<file path="src/rtl/mem_wb_skid_reg.sv">
// MEM->WB pipeline register with a 2-entry skid buffer.
// The main entry drives the write-back outputs straight from flops. The skid
// entry absorbs one beat while WB stalls, so the upstream ready is a pure flop
// output with no combinational path from wb_ready_i.
// Beat order is fixed: the skid entry only ever refills main, and a new input
// only lands in skid when main is occupied.
module mem_wb_skid_reg #(
  parameter int NUM_CH    = 1,
  parameter int ADDR_W    = 5,
  parameter int DATA_W    = 32,
  parameter int ZERO_SUPP = 1,
  parameter int CNT_W     = 16
) (
  input  logic                     clk,
  input  logic                     rst,
  input  logic                     flush_i,
  input  logic                     mem_valid_i,
  output logic                     mem_ready_o,
  input  logic [NUM_CH-1:0]        mem_write_reg_en_i,
  input  logic [NUM_CH*ADDR_W-1:0] mem_write_reg_addr_i,
  input  logic [NUM_CH*DATA_W-1:0] mem_write_reg_data_i,
  output logic                     wb_valid_o,
  input  logic                     wb_ready_i,
  output logic [NUM_CH-1:0]        wb_write_reg_en_o,
  output logic [NUM_CH*ADDR_W-1:0] wb_write_reg_addr_o,
  output logic [NUM_CH*DATA_W-1:0] wb_write_reg_data_o,
  output logic [CNT_W-1:0]         wb_retire_cnt_o
);

  localparam int AW = NUM_CH * ADDR_W;
  localparam int DW = NUM_CH * DATA_W;

  // Drop the write enable of any channel that targets the hardwired zero register.
  function automatic logic [NUM_CH-1:0] mask_en(input logic [NUM_CH-1:0] en,
                                                input logic [AW-1:0]     addr);
    logic [NUM_CH-1:0] m;
    m = '0;
    for (int c = 0; c < NUM_CH; c++) begin
      m[c] = en[c] & !((ZERO_SUPP != 0) && (addr[c*ADDR_W +: ADDR_W] == '0));
    end
    return m;
  endfunction

  // Main entry (visible on wb_*) and skid entry.
  logic              r_main_vld;
  logic [NUM_CH-1:0] r_main_en;
  logic [AW-1:0]     r_main_addr;
  logic [DW-1:0]     r_main_data;
  logic              r_skid_vld;
  logic [NUM_CH-1:0] r_skid_en;
  logic [AW-1:0]     r_skid_addr;
  logic [DW-1:0]     r_skid_data;
  logic [CNT_W-1:0]  r_cnt;

  // Handshake and next-state controls.
  logic              w_in_xfer;
  logic              w_out_xfer;
  logic              w_main_free;
  logic [NUM_CH-1:0] w_in_en;
  logic              w_main_vld_nx;
  logic [NUM_CH-1:0] w_main_en_nx;
  logic              w_main_ld;
  logic              w_main_from_skid;
  logic              w_skid_vld_nx;
  logic [NUM_CH-1:0] w_skid_en_nx;
  logic              w_skid_ld;

  assign mem_ready_o = !r_skid_vld;
  assign w_in_xfer   = mem_valid_i & mem_ready_o;
  assign w_out_xfer  = r_main_vld & wb_ready_i;
  assign w_main_free = !r_main_vld | w_out_xfer;
  assign w_in_en     = mask_en(mem_write_reg_en_i, mem_write_reg_addr_i);

  // Decide where each entry's next contents come from; flush empties both.
  always_comb begin
    w_main_vld_nx    = r_main_vld;
    w_main_en_nx     = r_main_en;
    w_main_ld        = 1'b0;
    w_main_from_skid = 1'b0;
    w_skid_vld_nx    = r_skid_vld;
    w_skid_en_nx     = r_skid_en;
    w_skid_ld        = 1'b0;
    if (flush_i) begin
      w_main_vld_nx = 1'b0;
      w_main_en_nx  = '0;
      w_skid_vld_nx = 1'b0;
      w_skid_en_nx  = '0;
    end else if (w_main_free) begin
      if (r_skid_vld) begin
        w_main_vld_nx    = 1'b1;
        w_main_en_nx     = r_skid_en;
        w_main_ld        = 1'b1;
        w_main_from_skid = 1'b1;
        if (w_in_xfer) begin
          w_skid_vld_nx = 1'b1;
          w_skid_en_nx  = w_in_en;
          w_skid_ld     = 1'b1;
        end else begin
          w_skid_vld_nx = 1'b0;
          w_skid_en_nx  = '0;
        end
      end else if (w_in_xfer) begin
        w_main_vld_nx = 1'b1;
        w_main_en_nx  = w_in_en;
        w_main_ld     = 1'b1;
      end else begin
        w_main_vld_nx = 1'b0;
        w_main_en_nx  = '0;
      end
    end else if (w_in_xfer) begin
      w_skid_vld_nx = 1'b1;
      w_skid_en_nx  = w_in_en;
      w_skid_ld     = 1'b1;
    end
  end

  // Valid and enable state for both entries.
  always_ff @(posedge clk or negedge rst) begin
    if (!rst) begin
      r_main_vld <= 1'b0;
      r_main_en  <= '0;
      r_skid_vld <= 1'b0;
      r_skid_en  <= '0;
    end else begin
      r_main_vld <= w_main_vld_nx;
      r_main_en  <= w_main_en_nx;
      r_skid_vld <= w_skid_vld_nx;
      r_skid_en  <= w_skid_en_nx;
    end
  end

  // Main payload drives the outputs, so it clears on reset; it holds when emptied.
  always_ff @(posedge clk or negedge rst) begin
    if (!rst) begin
      r_main_addr <= '0;
      r_main_data <= '0;
    end else if (w_main_ld) begin
      r_main_addr <= w_main_from_skid ? r_skid_addr : mem_write_reg_addr_i;
      r_main_data <= w_main_from_skid ? r_skid_data : mem_write_reg_data_i;
    end
  end

  // Skid payload is never observed while its valid is low, so it needs no reset.
  always_ff @(posedge clk) begin
    if (w_skid_ld) begin
      r_skid_addr <= mem_write_reg_addr_i;
      r_skid_data <= mem_write_reg_data_i;
    end
  end

  // Retire counter: one per beat accepted by WB, wraps naturally, ignores flush.
  always_ff @(posedge clk or negedge rst) begin
    if (!rst) begin
      r_cnt <= '0;
    end else if (w_out_xfer) begin
      r_cnt <= r_cnt + CNT_W'(1);
    end
  end

  assign wb_valid_o          = r_main_vld;
  assign wb_write_reg_en_o   = r_main_en;
  assign wb_write_reg_addr_o = r_main_addr;
  assign wb_write_reg_data_o = r_main_data;
  assign wb_retire_cnt_o     = r_cnt;

endmodule

</file>
<file path="config.mk">
export PLATFORM = ihp-sg13g2
export DESIGN_NAME = mem_wb_skid_reg
export DESIGN_NICKNAME = d
export VERILOG_FILES = /design/src/rtl/mem_wb_skid_reg.sv
export SDC_FILE = /design/constraint.sdc
export NUM_CORES = 1
export LEC_CHECK = 0
export BUFFER_PORTS_ARGS = -buffer_cell sg13g2_buf_4
export CAP_MARGIN = 5
export CORE_ASPECT_RATIO = 1.2
export CORE_MARGIN = 20
export CORE_UTILIZATION = 58
export DETAILED_ROUTE_END_ITERATION = 12
export PLACE_DENSITY = 0.83
export SLEW_MARGIN = 20
export SYNTH_ARGS = -nofsm -noshare
export SYNTH_HDL_FRONTEND = slang
export SYNTH_SLANG_ARGS = --single-unit
</file>
<file path="constraint.sdc">
create_clock -name clk -period 1.62 [get_ports clk]
set_input_delay 0.324 -clock clk [delete_from_list [all_inputs] [get_ports clk]]
set_output_delay 0.324 -clock clk [all_outputs]
set_load 0.05 [all_outputs]
</file>
==> results of run 1 <==
per-layer routing:
| layer | up-vias | global-route usage | share of wire |
|---|---|---|---|
| Metal5 | - | 0 | 0 |
| Metal4 | 0 | 0 | 0.011 |
| Metal3 | 32 | 0.123 | 0.41 |
| Metal2 | 1333 | 0.228 | 0.58 |
| Metal1 | 1620 | - | - |
power by group through the flow:
stage	clock network, mW	logic [mW]	registers (mW)
detailed placement	0	1.03	3.87
finish	1.30	1.03	3.84
floorplan	0	0.279	4.16
global route	1.39	1.09	3.88
global placement	0	1.01	3.86
CTS	1.31	1.04	3.85
worst register-to-register path: cells and delay by family (launching register included):
family / cells / stage delay [ns]
buf+inv: 4 / 0.69
simple gates: 3 / 0.27
flops: 1 / 0.22
compound gates: 1 / 0.06
path summary, 6_finish.rpt:
check	slack, ns	endpoint	from	cells past startpoint
max in group asynchronous	0.96	wb_write_reg_data_o[31]$_DFFE_PN0P_	rst	3
min	0.14	wb_valid_o$_DFFE_PN0P_	flush_i	2
min reg2reg	0.29	wb_retire_cnt_o[15]$_DFFE_PN0P_	wb_retire_cnt_o[15]$_DFFE_PN0P_	1
min in group asynchronous	0.20	wb_retire_cnt_o[15]$_DFFE_PN0P_	rst	1
max reg2reg	0.25	wb_write_reg_data_o[8]$_DFFE_PN0P_	r_skid_vld$_DFFE_PN0P_	8
max	0.14	mem_ready_o	r_skid_vld$_DFFE_PN0P_	4
layout make-up:
cell class,count,area [sq um]
Sequential cell,94,4600
Clock inverter,2,10.9
Tie cell,37,269
Multi-Input combinational cell,239,2530
Fill cell,509,2450
Timing Repair Buffer,142,1750
Inverter,5,27.2
Clock buffer,17,392
logic make-up (layout without fill, tap and decap cells):
group | after synthesis | count (layout) | synth area share
AND/OR/NAND/NOR | 108 | 108 | 0.124
multiplexers | 37 | 37 | 0.0909
flip-flops | 94 | 94 | 0.623
buffers and inverters | 26 | 166 | 0.0324
AO/OA/AOI/OAI | 78 | 78 | 0.0973
XOR/XNOR | 16 | 16 | 0.0314
other | 1 | 37 | 0.000983
sequential cells by signal (all words and copies together) (netlist names):
| register | flops |
|---|---|
| r_skid_data | 32 |
| wb_write_reg_data_o | 32 |
| wb_retire_cnt_o | 16 |
| r_skid_addr | 5 |
| wb_write_reg_addr_o | 5 |
| r_skid_en | 1 |
| r_skid_vld | 1 |
| wb_valid_o | 1 |
| wb_write_reg_en_o | 1 |
Yosys cell counts:
cell type	instances	area [sq um]
mux2_1	37	671
xor2_1	4	58.1
buf_8	3	70.8
nor4_2	1	21.8
tiehi	1	7.26
nor4_1	1	10.9
nand2_1	7	50.8
a21oi_1	76	689
nor2b_1	2	18.1
dfrbpq_1	94	4600
xnor2_1	12	174
nand4_1	3	32.7
or2_2	1	10.9
nand2b_1	2	18.1
buf_1	15	109
nor3_1	4	36.3
nand3_1	8	72.6
buf_2	2	18.1
buf_4	1	14.5
a221oi_1	2	29.0
nor2_1	42	305
and2_1	37	336
inv_1	5	27.2
layout by cell type, fill, tap and decap left out, drive strengths merged:
master and instances:
nor2 42, nor2b 2, xnor2 12, nand2b 2, nand2 7, xor2 4
nand3 8, tiehi 37, buf 159, mux2 37, inv 7, and2 37
dfrbpq 94, a221oi 2, nor4 2, nand4 3, or2 1, a21oi 76
nor3 4
timing repair:
action	CTS	global route
setup buffers	0	0
gates resized for setup	0	1
setup endpoints to repair	0	1
==> flow_summary.yaml, run 1 <==
setup_path:
  crit_path_start_kind: "flop"
  worstSetupPathType: "flop to primary output"
  worstPathRequired_ns: 1.30
  path_buf_inv: 4
  cpMaxStageDelayCell: "dfrbpq_1"
  slowest_delay_ns: 0.21
  end_kind: "primary output"
  crit_chain: "buf_1 > inv_1 > buf_2 > buf_4"
  path_delay_family: "buffers and inverters"
  crit_arrival_ns: 1.15
  cp_max_fo: 8
power:
  p_total_mw: 6.17
  p_int_mw: 4.86
  p_leak_nw: 222
  peakVddDrop_uv: 8870
  power.net_switching_mw: 1.31
  p_clk_frac: 0.210
  swShare: 0.213
  power.density_mw_per_mm2: 643
  pwr-share-seq: 0.623
  pwr-share-comb: 0.167
cts:
  worstSkewPairLatency_ns: 0.33
  root_buffer: "buf_4"
  cts_hold_buf: 0
  h-tree-depth: 4
  cts.sinks: 94
  numCtsBuffers: 17
  clk_path_buf_depth: 2
  cts_tree: "built"
  clkTransAtPathRegs_ns: 0.03
global_routing:
  grt-ovfl-total: 0
  grt_usage: 0.0847
  grt_start_max_net_pins: 17
  grt_pass1_vias: 3197
  grt_pass1_wl_microns: 21900
  antenna_found_initial: 0
floorplanning:
  die_x_microns: 143
  taps: 0
  die_h_microns: 164
  die-area_sq_mm: 0.0234
  core_area_sq_mm: 0.0120
  row_count: 31
  ios: 99
  start_util: 0.614
cells_and_area:
  layout-drive-gt1-share: 0.228
  fin_area_sq_mm: 0.00959
  syn_to_final_growth_pct: 29.8
  antenna_cells: 0
  final_util: 0.797
  nets: 579
  stdcell_count: 536
route:
  metal2Wirelength_microns: 8110
  wl_microns: 14000
  wl_metal3_microns: 5740
  ant_nets: 0
  routedWlPerCell_microns: 26.1
  dr_total_vias: 2985
  viasPerCell: 5.57
  drc: 0
  metal4WireLength_microns: 158
  drt_iter0_markers: 126
  dr.pass1.iters: 4
timing:
  setup_viol: 0
  rsz0062_at_grt: "false"
  skew_ns: 0.00322
  worst_pin_slew_ns: 0.250
  slew_viol_final: 0
  relSlewSlack: 0.900
  drv_fanout: 1
  fin_crit_ns: 1.48
  max_freq_mhz: 676
  finalHoldViolations: 0
  fin_tns_setup_ns: 0
  finalCritPeriodShare: 0.913
  hold_slack_ns: 0.140
  layout_setup_ws_ns: 0.141
yosys:
  syn_area_per_cell_sq_um: 20.5
  ys_seq_area_frac: 0.623
  ys.warnings.count: 1
  synth-seq-cells: 94
  synthCells: 360
  syn_area_sq_mm: 0.00739
  synth_cell_type_count: 23
placed_design:
  place_hpwl_microns: 11300
  pre_cts_ws_ns: 0.193
  numPortBuffers: 98
  dpl-instance-area_sq_mm: 0.00918
  dpl.cell_count: 517
  gp_congestion: 0.512
min_path:
  worst_hold_path_type: "primary input to flop"
status:
  outcome: "finished, violations left"
  violations: "fanout limit"
flow_run:
  drv_cap: 0
No activity file was read; power rests on OpenSTA's default activity.
==> inputs of run 2 (changes only) <==
--- a/config.mk
+++ b/config.mk
@@ -7,9 +7,11 @@
 export LEC_CHECK = 0
 export BUFFER_PORTS_ARGS = -buffer_cell sg13g2_buf_4
 export CAP_MARGIN = 5
+export CELL_PAD_IN_SITES_DETAIL_PLACEMENT = 2
+export CELL_PAD_IN_SITES_GLOBAL_PLACEMENT = 2
 export CORE_ASPECT_RATIO = 1.2
 export CORE_MARGIN = 20
-export CORE_UTILIZATION = 58
+export CORE_UTILIZATION = 40
 export DETAILED_ROUTE_END_ITERATION = 12
 export PLACE_DENSITY = 0.83
 export SLEW_MARGIN = 20
==> run 2 against run 1 <==
Effect of this change: the flow still finishes with violations (fanout limit); wire length rose by 17%; core utilization decreased by 24 points; sequential share of layout area fell by 1.7 points; largest cell class unchanged; sequential cell count stayed put.
==> flow_summary.yaml, run 2 (synthesized netlist as in run 1, its figures left out) <==
status:
  outcome: "finished, violations left"
  violations: "fanout limit"
setup_path:
  crit_arrival_ns: 1.06
  worstSetupPathType: "flop to primary output"
  crit_chain: "buf_1 > inv_1 > buf_4"
  worst-path-stages: 3
  worstPathRequired_ns: 1.30
  cpMaxStageDelayCell: "dfrbpq_1"
  crit_path_start: "r_skid_vld$_DFFE_PN0P_"
  end_kind: "primary output"
  slowest_delay_ns: 0.24
  path_delay_family: "buffers and inverters"
  worstRegToRegCells: 6
  path_buf_inv: 3
  crit_path_start_kind: "flop"
  timing.rr.start: "wb_valid_o$_DFFE_PN0P_"
  cp_max_fo: 8
route:
  wl_microns: 16300
  viasPerCell: 5.63
  dr_total_vias: 3003
  drc: 0
  drt_iter0_markers: 124
  dr.pass1.iters: 4
  ant_nets: 0
  routedWlPerCell_microns: 30.7
timing:
  max_freq_mhz: 724
  finalCritPeriodShare: 0.852
  relSlewSlack: 0.896
  setup_viol: 0
  drv_fanout: 1
  fin_tns_setup_ns: 0
  worst_pin_slew_ns: 0.260
  skew_ns: 0.00402
  rsz0062_at_grt: "false"
  finalHoldViolations: 0
  fin_crit_ns: 1.38
  hold_slack_ns: 0.188
  slew_viol_final: 0
  layout_setup_ws_ns: 0.240
min_path:
  whs_path_depth: 2
  worst_hold_path_type: "primary input to flop"
  hold_path_startpoint: "flush_i"
cts:
  root_buffer: "buf_8"
  cts_hold_buf: 0
  ctsResizeCount: 0
  worstSkewPairLatency_ns: 0.29
  h-tree-depth: 4
  clkTransAtPathRegs_ns: 0.03
  postCtsSetupBuffers: 0
  clk_path_buf_depth: 2
  cts_tree: "built"
  numCtsBuffers: 17
  cts.sinks: 94
floorplanning:
  die_x_microns: 164
  ios: 99
  core_area_sq_mm: 0.0178
  start_util: 0.415
  die_h_microns: 189
  die-area_sq_mm: 0.0310
  taps: 0
  row_count: 38
power:
  p_leak_nw: 558
  power.density_mw_per_mm2: 709
  peakVddDrop_uv: 8160
cells_and_area:
  nets: 576
  antenna_cells: 0
  syn_to_final_growth_pct: 34.6
  fill_cells: 1028
  layout_common_cells: "buf_4 (98), dfrbpq_1 (94), a21oi_1 (76)"
  layout-drive-gt1-share: 0.233
  final_common_cell: "buf_4"
placed_design:
  pre_cts_ws_ns: 0.155
  gp_congestion: 0.502
  numPortBuffers: 98
  place_hpwl_microns: 12700
global_routing:
  grt_usage: 0.0731
  grt_pass1_wl_microns: 25100
  antenna_found_initial: 0
  grt_start_max_net_pins: 17
  grt_pass1_vias: 3510
  grt-ovfl-total: 0
flow_run:
  drv_cap: 0
run 2: cell types whose count changed in the layout (fill, tap and decap cells not counted), sizes merged:
cell  change
buf       -3
run 2: layer usage:
layer	vias to the layer above	GRT usage	wire (microns)
Metal1	1616	-	-
Metal2	1367	0.189	9290
Metal3	20	0.111	6900
Metal4	0	0	154
Metal5	-	0	0
run 2: area by class of cell:
type	count	area [sq um]	area share
clock buffer	17	749	0.0754
clock inverter	2	10.9	0.00109
inverter	5	27.2	0.00274
multi-input combinational	239	2530	0.255
sequential	94	4600	0.463
tie	37	269	0.0270
timing repair buffer	139	1750	0.176
run 2: final timing paths:
kind / endpoint / slack [ns]
setup / recovery: mem_ready_o / 0.24
hold / removal: wb_write_reg_en_o$_DFFE_PN0P_ / 0.19
setup reg to reg: r_skid_data[30]$_DFFE_PP_ / 0.25
hold reg to reg: wb_retire_cnt_o[15]$_DFFE_PN0P_ / 0.28
max in group asynchronous: r_skid_vld$_DFFE_PN0P_ / 0.88
min in group asynchronous: wb_write_reg_data_o[14]$_DFFE_PN0P_ / 0.25
run 2: per-stage QoR:
stage | utilization | total power, mW | area (sq um) | cells
global route | 0.559 | 7.29 | 9940 | 533
CTS | 0.559 | 7.12 | 9940 | 533
floorplan | - | 4.44 | 7650 | 396
detailed placement | 0.516 | 4.92 | 9180 | 514
finish | 0.559 | 7.05 | 9940 | 533
global placement | 0.516 | 4.88 | 9180 | 514
run 2: power breakdown:
group | switching [mW] | internal [mW]
combinational | 0.588 | 0.444
clock | 0.687 | 1.48
sequential | 0.184 | 3.67
==> inputs of run 3 (changes only) <==
--- a/config.mk
+++ b/config.mk
@@ -5,13 +5,14 @@
 export SDC_FILE = /design/constraint.sdc
 export NUM_CORES = 1
 export LEC_CHECK = 0
+export ABC_AREA = 1
 export BUFFER_PORTS_ARGS = -buffer_cell sg13g2_buf_4
 export CAP_MARGIN = 5
 export CELL_PAD_IN_SITES_DETAIL_PLACEMENT = 2
 export CELL_PAD_IN_SITES_GLOBAL_PLACEMENT = 2
 export CORE_ASPECT_RATIO = 1.2
 export CORE_MARGIN = 20
-export CORE_UTILIZATION = 40
+export CORE_UTILIZATION = 38
 export DETAILED_ROUTE_END_ITERATION = 12
 export PLACE_DENSITY = 0.83
 export SLEW_MARGIN = 20
==> run 3 against run 2 <==
Effect of this change: clock skew increased by 0.0063 ns; sequential power increased by 1%; global-route usage increased by 0.19 points; the run still ends with fanout limit unresolved; first-iteration DRC count increased by 15%; final cell count increased by 18%; setup slack got worse by 0.067 ns; wire length increased by 6.4%; register-to-register slack got worse by 0.08 ns; synthesized cell count increased by 24%; via count increased by 15%; clock power about the same.
==> flow_summary.yaml, run 3 <==
global_routing:
  antenna_found_initial: 0
  grt_usage: 0.0749
  grt-ovfl-total: 0
  grt_pass1_vias: 3840
  grt_start_max_net_pins: 17
  grt_pass1_wl_microns: 27000
cells_and_area:
  nets: 673
  fin_area_sq_mm: 0.0101
  layout_common_cells: "o21ai_1 (115), buf_4 (98), dfrbpq_1 (94)"
  syn_to_final_growth_pct: 36.3
  fill_cells: 1170
  antenna_cells: 0
  final_common_cell: "o21ai_1"
  final_util: 0.540
  layout-drive-gt1-share: 0.200
setup_path:
  cp_max_fo: 5
  worstSetupPathType: "flop to flop"
  reg2reg_slack_ns: 0.17
  worstRegToRegCells: 9
  r2r_end: "wb_retire_cnt_o[14]$_DFFE_PN0P_"
  end_kind: "flop"
  worstPathRequired_ns: 1.79
  crit_arrival_ns: 1.61
  timing.rr.start: "wb_retire_cnt_o[1]$_DFFE_PN0P_"
  crit_path_start_kind: "flop"
cts:
  root_buffer: "buf_8"
  worstSkewPairLatency_ns: 0.30
  cts.sinks: 94
  numCtsBuffers: 17
  cts_hold_buf: 0
  h-tree-depth: 4
  clkTransAtPathRegs_ns: 0.03
  cts_tree: "built"
  clk_path_buf_depth: 2
route:
  drc: 0
  ant_nets: 0
  wl_microns: 17400
  dr_total_vias: 3459
  dr.pass1.iters: 4
  routedWlPerCell_microns: 27.6
  drt_iter0_markers: 143
  viasPerCell: 5.49
power:
  p_int_mw: 5.60
  swShare: 0.216
  p_clk_frac: 0.303
  power.net_switching_mw: 1.55
  p_total_mw: 7.14
  pwr-share-comb: 0.152
  peakVddDrop_uv: 8840
  pwr-share-seq: 0.545
  p_leak_nw: 595
  power.density_mw_per_mm2: 705
min_path:
  whs_path_depth: 2
  holdPathEnd: "wb_write_reg_en_o$_DFFE_PN0P_"
  hold_path_startpoint: "flush_i"
  worst_hold_path_type: "primary input to flop"
timing:
  skew_ns: 0.0103
  finalCritPeriodShare: 0.893
  relSlewSlack: 0.906
  max_freq_mhz: 691
  fin_crit_ns: 1.45
  worst_pin_slew_ns: 0.235
  hold_slack_ns: 0.167
  layout_setup_ws_ns: 0.173
  finalHoldViolations: 0
  setup_viol: 0
  drv_fanout: 1
  slew_viol_final: 0
yosys:
  ys.warnings.count: 1
  synth_cell_type_count: 20
  synthCells: 445
  synth_common_cells: "o21ai_1 (115), dfrbpq_1 (94), inv_1 (87)"
  synth_top_area_share: 0.620
  ys_top_cells_by_area: "dfrbpq_1 (62%), o21ai_1 (14%), inv_1 (6.4%)"
  ys_seq_area_frac: 0.620
  yosysTopAreaCell: "dfrbpq_1"
  syn_area_per_cell_sq_um: 16.7
  synthFlopType: "dfrbpq_1"
  syn_area_sq_mm: 0.00743
  synth-seq-cells: 94
  yosysMostFrequentCell: "o21ai_1"
floorplanning:
  start_util: 0.396
  die_x_microns: 168
  row_count: 39
  ios: 99
  taps: 0
  die-area_sq_mm: 0.0324
  core_area_sq_mm: 0.0188
  die_h_microns: 193
placed_design:
  gp_congestion: 0.527
  numPortBuffers: 98
  pre_cts_ws_ns: 0.0825
  dpl-instance-area_sq_mm: 0.00936
  place_hpwl_microns: 13500
flow_run:
  drv_cap: 0
status:
  outcome: "finished, violations left"
  violations: "fanout limit"
[run 3: changes by cell type after synthesis, sizes merged, moves of 5 or more]
cell / previous run / this run
and2: 37 / 1
o21ai: 0 / 115
a21oi: 76 / 44
nor2: 42 / 5
inv: 5 / 88
xnor2: 12 / 6
mux2: 37 / 0
nand2: 7 / 44
nor2b: 2 / 7
[run 3: what timing repair did]
action                                  in CTS  in global routing
endpoints found under the setup margin       0                  2
setup buffers                                0                  2
resized for setup                            0                  0
[run 3: area by class of cell]
cell class,count,area (sq um),share of cell area
Tie cell,37,269,0.0265
Sequential cell,94,4600,0.455
Clock buffer,17,749,0.0740
Inverter,88,481,0.0475
Multi-Input combinational cell,239,2170,0.214
Clock inverter,2,10.9,0.00107
Timing Repair Buffer,153,1850,0.182
[run 3: power groups by stage]
stage	logic [mW]	registers, mW	clock network [mW]
finish	1.09	3.89	2.16
global route	1.18	3.93	2.30
CTS	1.10	3.90	2.21
detailed placement	1.09	3.92	0
global placement	1.06	3.90	0
floorplan	0.289	4.21	0
[run 3: metal layers]
metal   GRT usage  vias to the layer above  routed length (microns)
Metal5          0                        -                        0
Metal1          -                     1842                        -
Metal4          0                        0                       76
Metal2      0.200                     1598                    10000
Metal3      0.111                       19                     7290
[run 3: worst max-delay path, cell delays in order, from the launching register on]
cell and delay, ns:
dfrbpq_1 0.25, nand2_2 0.08, nor3_2 0.08, nand4_1 0.16, nor3_2 0.13, nand3_1 0.15, nor3_2 0.16, buf_1 0.11
nand3_1 0.09, a21oi_1 0.10
[run 3: how the worst max path moves through the flow]
stage | start | end
floorplan | wb_retire_cnt_o[1]$_DFFE_PN0P_ | wb_retire_cnt_o[15]$_DFFE_PN0P_
detailed placement | wb_ready_i | wb_write_reg_data_o[18]$_DFFE_PN0P_
global placement | wb_ready_i | wb_retire_cnt_o[15]$_DFFE_PN0P_
finish | wb_retire_cnt_o[1]$_DFFE_PN0P_ | wb_retire_cnt_o[14]$_DFFE_PN0P_
CTS | wb_retire_cnt_o[1]$_DFFE_PN0P_ | wb_retire_cnt_o[14]$_DFFE_PN0P_
global route | wb_retire_cnt_o[1]$_DFFE_PN0P_ | wb_retire_cnt_o[14]$_DFFE_PN0P_
[run 3: logic make-up (layout without fill, tap and decap cells)]
group | count (synthesis) | in the layout | synth area share
AO/OA/AOI/OAI | 160 | 160 | 0.196
XOR/XNOR | 10 | 10 | 0.0195
buffers and inverters | 111 | 260 | 0.0872
flip-flops | 94 | 94 | 0.620
other | 1 | 37 | 0.000977
AND/OR/NAND/NOR | 69 | 69 | 0.0771
[run 3: metrics by stage]
stage               setup TNS (ns)  std cells
floorplan                        0        481
detailed placement               0        609
CTS                              0        628
finish                           0        630
global route               -0.0290        630
global placement                 0        609
